[config.mk]
export PLATFORM = ihp-sg13g2
export DESIGN_NAME = bla_sub_serial
export DESIGN_NICKNAME = d
export VERILOG_FILES = /design/src/rtl/bla_sub_serial_pkg.sv /design/src/rtl/bla_4b.sv /design/src/rtl/bla_sub_serial.sv
export SDC_FILE = /design/constraint.sdc
export NUM_CORES = 1
export LEC_CHECK = 0
export ABC_AREA = 1
export BUFFER_PORTS_ARGS = -buffer_cell sg13g2_buf_2
export CORE_MARGIN = 25
export CORE_UTILIZATION = 25
export DETAILED_ROUTE_END_ITERATION = 7
export HOLD_SLACK_MARGIN = 0.1
export PLACE_DENSITY = 0.48
export SETUP_SLACK_MARGIN = 0.4
export SLEW_MARGIN = 20
export SYNTH_ARGS = -nofsm -noshare
export SYNTH_HDL_FRONTEND = slang
export SYNTH_SLANG_ARGS = --single-unit
[constraint.sdc]
create_clock -name clk -period 1.3 [get_ports clk]
set_input_delay 0.26 -clock clk [delete_from_list [all_inputs] [get_ports clk]]
set_output_delay 0.26 -clock clk [all_outputs]
set_load 0.05 [all_outputs]
[src/rtl/bla_sub_serial_pkg.sv]
// Shared constants and state encoding for the nibble-serial subtractor.
package bla_sub_serial_pkg;

  localparam int unsigned SLICE_W = 4;

  typedef enum logic [1:0] {
    ST_IDLE = 2'd0,
    ST_RUN  = 2'd1,
    ST_DONE = 2'd2
  } state_t;

endpackage

[src/rtl/bla_4b.sv]
// Combinational 4-bit borrow-lookahead subtract slice: d = a - b - br_in.
module bla_4b
  import bla_sub_serial_pkg::*;
(
  input  logic [SLICE_W-1:0] a,
  input  logic [SLICE_W-1:0] b,
  input  logic               br_in,
  output logic [SLICE_W-1:0] d,
  output logic               br_out
);

  logic [SLICE_W-1:0] g;
  logic [SLICE_W-1:0] p;
  logic [SLICE_W:0]   br;

  // Borrow generate when a_i=0,b_i=1; propagate when a_i==b_i.
  always_comb begin
    g = ~a & b;
    p = ~(a ^ b);
    br[0] = br_in;
    br[1] = g[0] | (p[0] & br_in);
    br[2] = g[1] | (p[1] & g[0]) | (p[1] & p[0] & br_in);
    br[3] = g[2] | (p[2] & g[1]) | (p[2] & p[1] & g[0])
          | (p[2] & p[1] & p[0] & br_in);
    br[4] = g[3] | (p[3] & g[2]) | (p[3] & p[2] & g[1])
          | (p[3] & p[2] & p[1] & g[0])
          | (p[3] & p[2] & p[1] & p[0] & br_in);
    d      = a ^ b ^ br[SLICE_W-1:0];
    br_out = br[SLICE_W];
  end

endmodule

[src/rtl/bla_sub_serial.sv]
// Nibble-serial subtractor: diff = a - b - b_in, one 4-bit slice per clock.
// Optional SUB_OVF_FLAG_EN adds a two's-complement overflow output (ovf).
module bla_sub_serial
  import bla_sub_serial_pkg::*;
#(
  parameter int unsigned WIDTH = 16
) (
  input  logic             clk,
  input  logic             rst,
  input  logic             in_valid,
  output logic             in_ready,
  input  logic [WIDTH-1:0] a,
  input  logic [WIDTH-1:0] b,
  input  logic             b_in,
  output logic             out_valid,
  input  logic             out_ready,
  output logic [WIDTH-1:0] diff,
  output logic             b_out
`ifdef SUB_OVF_FLAG_EN
  ,
  output logic             ovf
`endif
);

  localparam int unsigned NIB   = WIDTH / SLICE_W;
  localparam int unsigned CNT_W = (NIB > 1) ? $clog2(NIB) : 1;

  state_t             state;
  state_t             state_nxt;
  logic [WIDTH-1:0]   a_q;
  logic [WIDTH-1:0]   b_q;
  logic               br_q;
  logic [CNT_W-1:0]   cnt;
  logic               accept;
  logic               consume;
  logic               last;
  logic [SLICE_W-1:0] sa;
  logic [SLICE_W-1:0] sb;
  logic [SLICE_W-1:0] sd;
  logic               sbr;

  assign accept  = (state == ST_IDLE) & in_valid & in_ready;
  assign consume = (state == ST_DONE) & out_valid & out_ready;
  assign last    = (cnt == CNT_W'(NIB - 1));
  assign sa      = a_q[cnt*SLICE_W +: SLICE_W];
  assign sb      = b_q[cnt*SLICE_W +: SLICE_W];

  bla_4b u_slice (
    .a      (sa),
    .b      (sb),
    .br_in  (br_q),
    .d      (sd),
    .br_out (sbr)
  );

  // State register.
  always_ff @(posedge clk) begin
    if (rst) state <= ST_IDLE;
    else     state <= state_nxt;
  end

  // Next-state logic.
  always_comb begin
    state_nxt = state;
    case (state)
      ST_IDLE: if (accept)          state_nxt = ST_RUN;
      ST_RUN:  if (last)            state_nxt = ST_DONE;
      ST_DONE: if (consume)         state_nxt = ST_IDLE;
      default:                      state_nxt = ST_IDLE;
    endcase
  end

  // Operand capture, per-slice datapath and registered handshake outputs.
  always_ff @(posedge clk) begin
    if (rst) begin
      in_ready  <= 1'b0;
      out_valid <= 1'b0;
      diff      <= '0;
      b_out     <= 1'b0;
      a_q       <= '0;
      b_q       <= '0;
      br_q      <= 1'b0;
      cnt       <= '0;
`ifdef SUB_OVF_FLAG_EN
      ovf       <= 1'b0;
`endif
    end else begin
      in_ready <= (state_nxt == ST_IDLE);
      if (accept) begin
        a_q  <= a;
        b_q  <= b;
        br_q <= b_in;
        cnt  <= '0;
      end
      if (state == ST_RUN) begin
        diff[cnt*SLICE_W +: SLICE_W] <= sd;
        br_q <= sbr;
        cnt  <= cnt + CNT_W'(1);
        if (last) begin
          out_valid <= 1'b1;
          b_out     <= sbr;
`ifdef SUB_OVF_FLAG_EN
          ovf <= (a_q[WIDTH-1] ^ b_q[WIDTH-1]) & (sd[SLICE_W-1] ^ a_q[WIDTH-1]);
`endif
        end
      end
      if (consume) out_valid <= 1'b0;
    end
  end

endmodule

==> flow_summary.toml, run 1 <==
[worst_hold_path]
hold_depth = 2
holdPathEnd = "state[1]"
hp-start = "rst"
hp-class = "in -> reg"

[status]
violations = "negative setup slack"
status = "finished with violations"

[routing]
route.metal3.wl_mm = 5.02
wl_mm = 10.9
vias = 2433
wl_per_cell_um = 22.3
drtIter0Drc = 80
wl_metal4_um = 65
drc_errors = 0
drt_first_pass_iters = 4
antenna_left = 0
via_per_inst = 4.98
metal2_length_mm = 5.82

[power]
ir_drop_v = 0.00762
p_per_area_mw_per_mm2 = 581
power_mw = 4.14
p_leak_nw = 779

[clocking]
cts.sinks = 56
clk_pin_slew_worst_paths_ns = 0.03
clk_path_buf_depth = 2
cts_root_buffer = "buf_8"
clk_latency_ns = 0.18
cts_tree = "built"
cts_buffers = 9
htreeDepth = 3
holdBufCountCts = 0

[timing]
rsz0062_at_grt = "yes"
fin_crit_sh_pct = 106
drv_fanout = 0
finClkSkew_ns = 0.00417
setup_violations = 9
max_freq_ghz = 0.723
period_needed_ns = 1.38
hold_viol = 0
drv_slew = 0
max-slew-margin-rel_pct = 83.6
setup_ws_ns = -0.0823
tightest_slew_ns = 0.410

[finish]
nNetsFinal = 521
area_growth_pct = 45.3
final_util_pct = 37.5
antennaDiodeCount = 0
drive_above_1_share_pct = 31.1

[global_routing]
grt_antenna_before_repair = 0
grt_max_degree = 9
grt_usage_pct = 4.15
grt_overflow = 0
grt_pass1_vias = 2653
grt_pass1_wl_mm = 16.7

[synth]
syn_inst = 314
synth.distinct_cells = 24
yosys_warnings = 1
synth_area_per_cell_um2 = 15.6
synth_seq_cells = 56
yosysSeqAreaShare_pct = 55.9
syn_area_mm2 = 0.00491

[worst_setup_path]
crit_type = "reg -> reg"
arrival_ns = 1.44
rr_endpoint = "diff[7]"
rrSetupSlack_ns = -0.08
worstSetupStartpointType = "flop"
r2r_start = "cnt[0]"
ff2ff_path_depth = 14
cp_max_fo = 7
crit_required_ns = 1.36
worst_setup_path_end_kind = "flop"

[die]
die_x_um = 190
core_area_mm2 = 0.0190
initial_core_util_pct = 25.8
die_height_um = 190
fp.dieArea_mm2 = 0.0362
rows = 36
ios = 56
nWellTaps = 0

[placed_design]
place_congestion = 0.483
dp.final_hpwl_mm = 8.55
portBuffers = 55

[run]
maxCapViolCount = 0
sequential cells by signal, indices dropped and copies added, names as in the netlist:
| name | count |
|---|---|
| a_q | 16 |
| b_out | 1 |
| b_q | 16 |
| br_q | 1 |
| cnt | 2 |
| diff | 16 |
| in_ready | 1 |
| out_valid | 1 |
| state | 2 |
layout make-up:
cell class	count	area, um2
Fill cell	1244	11900
Multi-Input combinational cell	194	1900
Sequential cell	56	2750
Inverter	49	292
Clock buffer	16	263
Tie cell	56	406
Timing Repair Buffer	118	1520
kinds of logic (layout without fill, tap and decap cells):
logic type / count (synthesis) / after routing / share of synthesized area [%]
buf+inv: 63 / 183 / 8.43
xor+xnor: 6 / 6 / 1.77
simple gates: 78 / 78 / 13.1
other cells: 1 / 56 / 0.148
flops: 56 / 56 / 55.9
compound gates: 110 / 110 / 20.7
through the flow:
step | area [um2] | std cells | setup slack, ns | hold slack, ns | TNS, ns
floorplan | 5330 | 369 | 0.0861 | 0.266 | 0
global placement | 6020 | 452 | -0.0419 | 0.278 | -0.162
detailed placement | 6020 | 452 | -0.0858 | 0.283 | -0.369
CTS | 6780 | 479 | -0.0517 | 0.221 | -0.293
global route | 7130 | 489 | -0.203 | 0.225 | -1.87
finish | 7130 | 489 | -0.0823 | 0.231 | -0.417
synthesized netlist by cell type:
cell,instances,area (um2)
nor3_1,3,27.2
and2_1,1,9.07
dfrbpq_1,56,2740
xor2_1,4,58.1
nor2_2,4,43.5
nor2_1,21,152
nor2b_1,4,36.3
o21ai_1,52,472
buf_8,2,47.2
nand2_1,31,225
a21oi_1,50,454
inv_4,1,10.9
inv_2,4,29.0
xnor2_1,2,29.0
nand2_2,7,76.2
inv_1,44,240
buf_1,12,87.1
nand4_1,1,10.9
a221oi_1,1,14.5
a22oi_1,7,75.9
and3_1,1,12.7
nand3_1,4,36.3
nor2b_2,1,12.7
tiehi,1,7.26
cells in the final DEF, fill, tap and decap left out, types with 8 or more instances in the layout:
master,n
o21ai_1,52
tiehi,56
buf_2,63
nand2_2,12
inv_2,8
inv_1,39
nor2_1,13
nand2_1,26
dfrbpq_1,52
buf_1,42
buf_16,11
buf_8,16
nor2_2,12
a21oi_1,33
a21oi_2,17
what timing repair did:
action	in CTS	in global routing
pin swaps	19	28
gates resized for setup	52	38
endpoints found under the setup margin	51	51
setup buffers	11	10
worst max path at each step:
stage | start | to | slack (ns) | cells past startpoint
5_1_grt | cnt[0] | diff[7] | -0.20 | 16
2_1_floorplan | cnt[0] | diff[15] | 0.09 | 15
4_1_cts | cnt[0] | diff[3] | -0.05 | 13
3_5_place_dp | cnt[0] | diff[3] | -0.09 | 14
3_3_place_gp | cnt[0] | diff[3] | -0.04 | 14
6_report | cnt[0] | diff[7] | -0.08 | 14
critical path, stage by stage, from the launching register on:
cell and delay (ns):
dfrbpq_2 0.24, nor2_2 0.10, nand2_1 0.05, nand2_1 0.06, nor2_2 0.10, nor2_2 0.06, o21ai_1 0.13, nand2_2 0.07
nand2_2 0.04, nand2_2 0.05, nand2_2 0.05, xnor2_1 0.11, buf_2 0.12, nor2b_1 0.04, nor2_1 0.05
power by group:
group,switching (mW),internal [mW],total (mW)
clock,0.446,0.571,1.02
combinational,0.328,0.295,0.623
sequential,0.0378,2.46,2.50
total,0.811,3.33,4.14
per-layer routing:
layer | share of wire [%] | GRT usage (%) | vias to the layer above
Metal2 | 53 | 9.82 | 1046
Metal4 | 0.60 | 0 | 0
Metal5 | 0 | 0 | -
Metal1 | - | - | 1369
Metal3 | 46 | 7.06 | 18
Note: power is estimated with default switching activity, not from simulation.
==> run 2: changes to the inputs <==
- SETUP_SLACK_MARGIN: 0.4 -> default
==> run 2 against run 1 <==
Net effect:
- the flow still finishes with violations (negative setup slack)
- first-iteration DRC count up 6.3%
- final cell count down 2.7%
- non-clock buffer count down 6
- sequential power is essentially flat
- utilization is 3.3 points lower
- sequential share of layout area is 3.7 points higher
- clock skew down 0.0019 ns
- flip-flop and latch count did not move
==> flow_summary.toml, run 2 (same netlist as run 1, synthesis figures left out) <==
[status]
status = "finished with violations"
violations = "negative setup slack"

[clocking]
cts_tree = "built"
cts_buffers = 9
cts.sinks = 56
clk_latency_ns = 0.17
clk_path_buf_depth = 2
holdBufCountCts = 0
htreeDepth = 3
clk_pin_slew_worst_paths_ns = 0.03
cts_root_buffer = "buf_8"

[timing]
period_needed_ns = 1.37
rsz0062_at_grt = "yes"
setup_violations = 8
setup_ws_ns = -0.0746
max-slew-margin-rel_pct = 91.5
drv_slew = 0
tightest_slew_ns = 0.212
finClkSkew_ns = 0.00226
fin_hold_ws_ns = 0.236
fin_crit_sh_pct = 106
max_freq_ghz = 0.727
hold_viol = 0
drv_fanout = 0

[power]
pwr-share-comb_pct = 12.5
p_seq_share_pct = 64.1
netSwitchingPower_uw = 727
p_per_area_mw_per_mm2 = 599
power_mw = 3.90
ir_drop_v = 0.00590
swShare_pct = 18.7
p_int_mw = 3.17
power_frac_clock_pct = 23.4
p_leak_nw = 801

[finish]
final_common_cell = "buf_2"
drive_above_1_share_pct = 24.6
largestRegisters = "a_q x16, b_q x16, diff x16"
nNetsFinal = 515
mostFrequentLayoutCells = "64 x buf_2, 56 x tiehi, 54 x dfrbpq_1, 52 x o21ai_1, 44 x inv_1"
antennaDiodeCount = 0
area_growth_pct = 32.5

[global_routing]
grt_pass1_vias = 2675
grt_overflow = 0
grt_antenna_before_repair = 0
grt_usage_pct = 4.04
grt_pass1_wl_mm = 16.3
grt_max_degree = 9

[die]
die_height_um = 190
die_x_um = 190
core_area_mm2 = 0.0190
ios = 56
nWellTaps = 0
rows = 36
fp.dieArea_mm2 = 0.0362
initial_core_util_pct = 25.8

[worst_setup_path]
r2r_start = "cnt[0]"
worstSetupStartpoint = "cnt[0]"
crit_type = "reg -> reg"
cpMaxStageDelayCell = "dfrbpq_2"
path_buf_inv = 1
slowest_delay_ns = 0.23
critPathMostFrequentCell = "nand2_2"
cp_top_family = "simple AND/OR/NAND/NOR gates"
worst_setup_path_end_kind = "flop"
cp_max_fo = 6
crit_chain = "buf_1 > nand2_2 > nor2_2 > nor2_2 > nand2_2 > nor2_2 > o21ai_1 > nand2_2 > nand2_2 > nand2_2 > nand2_2 > xnor2_1 > nor2_1 > nor2_1"
crit_required_ns = 1.35
worstSetupStartpointType = "flop"
arrival_ns = 1.43

[placed_design]
dp.final_hpwl_mm = 8.57
place_congestion = 0.489
portBuffers = 55

[routing]
drc_errors = 0
via_per_inst = 5.07
drtIter0Drc = 85
wl_per_cell_um = 22.1
wl_mm = 10.5
antenna_left = 0
drt_first_pass_iters = 4
vias = 2411

[run]
maxCapViolCount = 0

[worst_hold_path]
hp-class = "in -> reg"
hp-start = "rst"
==> run 2: final cells by class <==
type,count,area (um2)
Clock buffer,9,212
Fill cell,1294,12500
Inverter,49,283
Multi-Input combinational cell,194,1830
Sequential cell,56,2750
Tie cell,56,406
Timing Repair Buffer,112,1030
==> run 2: metrics by stage <==
step | cell area, um2 | setup TNS [ns] | std cells | setup WS (ns) | util (%)
final | 6510 | -0.387 | 476 | -0.0746 | 34.2
after global routing | 6510 | -2.02 | 476 | -0.216 | 34.2
after CTS | 6420 | -0.127 | 475 | -0.0400 | 33.8
after detailed placement | 6100 | -0.592 | 457 | -0.0993 | 32.1
after global placement | 6100 | -0.307 | 457 | -0.0704 | 32.1
after floorplan | 5310 | 0 | 369 | 0.0681 | -
==> run 2: final timing paths <==
check	endpoint	slack, ns	cells after the start
hold reg to reg	a_q[6]	0.29	2
hold / removal	br_q	0.24	2
setup / recovery	diff[15]	-0.07	14
setup reg to reg	diff[15]	-0.07	14
==> run 2: layer usage <==
metal | track usage (%) | wire length (um)
Metal3 | 7.08 | 4940
Metal2 | 9.29 | 5510
Metal4 | 0 | 59
Metal5 | 0 | 0
==> run 2: power by group through the flow <==
stage / clock [mW] / combinational [mW] / sequential (mW)
final: 0.911 / 0.486 / 2.50
after global routing: 0.999 / 0.549 / 2.51
after CTS: 0.948 / 0.468 / 2.50
after detailed placement: 0 / 0.448 / 2.52
after global placement: 0 / 0.445 / 2.52
after floorplan: 0 / 0.246 / 2.53
==> run 2: repair_timing <==
action / in CTS / in global routing
gates cloned: 0 / 0
endpoints found under the setup margin: 13 / 15
pin swaps: 5 / 8
setup buffers: 9 / 4
gates resized for setup: 9 / 14
==> run 3: changes to the inputs <==
- BUFFER_PORTS_ARGS: -buffer_cell sg13g2_buf_2 -> default
- CAP_MARGIN: default -> 5
- DONT_BUFFER_PORTS: default -> 1
- PLACE_DENSITY: 0.48 -> 0.45
==> run 3 against run 2 <==
Net effect:
- the run still ends with negative setup slack unresolved
- final area decreased by 7.3%
- clock skew about the same
- critical path type unchanged
- utilization decreased by 2.5 points
- global-route usage about the same
- first-iteration DRC count increased by 12%
- count of clock-buffer cells in the layout unchanged
- critical path depth increased by 1
- routed wire length decreased by 1.1%
==> flow_summary.toml, run 3 (same netlist as run 1, synthesis figures left out) <==
[status]
status = "finished with violations"
violations = "negative setup slack"

[power]
p_leak_nw = 826
power_mw = 3.87
p_per_area_mw_per_mm2 = 641
ir_drop_v = 0.00957

[finish]
nNetsFinal = 468
largestRegisters = "a_q x16, b_q x16, diff x16"
antennaDiodeCount = 0
final_util_pct = 31.7
multi_input_area_mm2 = 0.00182
area_growth_pct = 22.8
mostFrequentLayoutCells = "56 x tiehi, 54 x dfrbpq_1, 52 x o21ai_1, 51 x buf_1, 44 x inv_1"
drive_above_1_share_pct = 13.5
seqCellArea_mm2 = 0.00275
num-fill-cells = 1301
final_common_cell = "tiehi"
stdcell_area_mm2 = 0.00603

[timing]
fin_crit_sh_pct = 107
setup_ws_ns = -0.0868
finClkSkew_ns = 0.00273
setup_violations = 9
tightest_slew_ns = 0.397
fin_hold_ws_ns = 0.135
drv_fanout = 0
rsz0062_at_grt = "yes"
max_freq_ghz = 0.721
hold_viol = 0
drv_slew = 0
period_needed_ns = 1.39
max-slew-margin-rel_pct = 84.2

[clocking]
cts.sinks = 56
holdBufCountCts = 0
cts_buffers = 9
cts_root_buffer = "buf_8"
htreeDepth = 3
cts_tree = "built"
clk_pin_slew_worst_paths_ns = 0.03
clk_path_buf_depth = 2
clk_latency_ns = 0.18

[placed_design]
post-place-ws_ns = -0.123
portBuffers = 0
dpl_cell_area_mm2 = 0.00561
dp.final_hpwl_mm = 8.42
place_congestion = 0.497

[worst_setup_path]
rrSetupSlack_ns = -0.09
crit_type = "reg -> reg"
worstSetupStartpointType = "flop"
crit_required_ns = 1.35
cp_max_fo = 5
worst_setup_path_end_kind = "flop"
ff2ff_path_depth = 15
r2r_start = "cnt[0]"
arrival_ns = 1.44
rr_endpoint = "diff[15]"

[routing]
drt_first_pass_iters = 4
wl_mm = 10.4
antenna_left = 0
wl_per_cell_um = 24.2
drtIter0Drc = 95
drc_errors = 0
via_per_inst = 5.19
vias = 2228

[global_routing]
grt_antenna_before_repair = 0
grt_usage_pct = 4.08
grt_pass1_vias = 2472
grt_max_degree = 9
grt_overflow = 0
grt_pass1_wl_mm = 16.2

[die]
nWellTaps = 0
core_area_mm2 = 0.0190
rows = 36
die_height_um = 190
ios = 56
initial_core_util_pct = 25.8
die_x_um = 190
fp.dieArea_mm2 = 0.0362

[worst_hold_path]
holdPathEnd = "state[1]"
hp-class = "in -> reg"
hold_depth = 1
hp-start = "rst"

[run]
maxCapViolCount = 0
==> run 3: changes by cell type in the layout (fill, tap and decap cells not counted), sizes merged <==
cell | before | now
buf | 121 | 74
==> run 3: worst max-delay path: stages, from the launching register on <==
cell      delay (ns)
dfrbpq_2        0.21
buf_8           0.09
buf_1           0.08
nor3_2          0.09
nor2_1          0.06
nand2_2         0.04
nor2_2          0.04
o21ai_1         0.14
nand2_2         0.07
nand2_2         0.04
nand2_2         0.05
nand2_2         0.04
xnor2_1         0.10
buf_2           0.12
nor2_1          0.04
nor2_1          0.05
==> run 3: worst max-delay path by stage <==
| stage | from | end | cells past startpoint |
|---|---|---|---|
| 2_1_floorplan | cnt[0] | diff[11] | 14 |
| 3_3_place_gp | cnt[0] | diff[11] | 11 |
| 3_5_place_dp | cnt[0] | diff[15] | 11 |
| 4_1_cts | cnt[0] | diff[15] | 14 |
| 5_1_grt | cnt[0] | diff[11] | 15 |
| 6_report | cnt[0] | diff[15] | 15 |
==> run 3: stage by stage <==
stage	setup TNS, ns	std cells
after floorplan	0	369
after global placement	-0.677	408
after detailed placement	-0.942	408
after CTS	-0.655	425
after global routing	-2.14	429
final	-0.479	429
==> run 3: final cells by class <==
class                   instances  share of cell area (%)
multi-input cells             194                    30.2
repair buffers                 65                    9.33
flip-flops and latches         56                    45.5
tie cells                      56                    6.74
clock buffers                   9                    3.52
inverters                      49                    4.63
==> run 3: per-layer routing <==
metal | part of all wire (%) | routed length [um] | vias to the layer above | track usage [%]
Metal1 | - | - | 1251 | -
Metal2 | 51 | 5340 | 969 | 9.33
Metal3 | 48 | 4970 | 8 | 7.21
Metal4 | 0.78 | 81 | 0 | 0
Metal5 | 0 | 0 | - | 0
==> run 3: power by group <==
group          internal [mW]  switching (mW)
sequential              2.46          0.0605
clock                  0.509           0.390
combinational          0.178           0.264
total                   3.15           0.715
==> run 3: repair_timing <==
item,CTS,global route
setup buffers,8,8
pin swaps,9,11
resized for setup,18,6
gates cloned,0,0
endpoints found under the setup margin,14,18
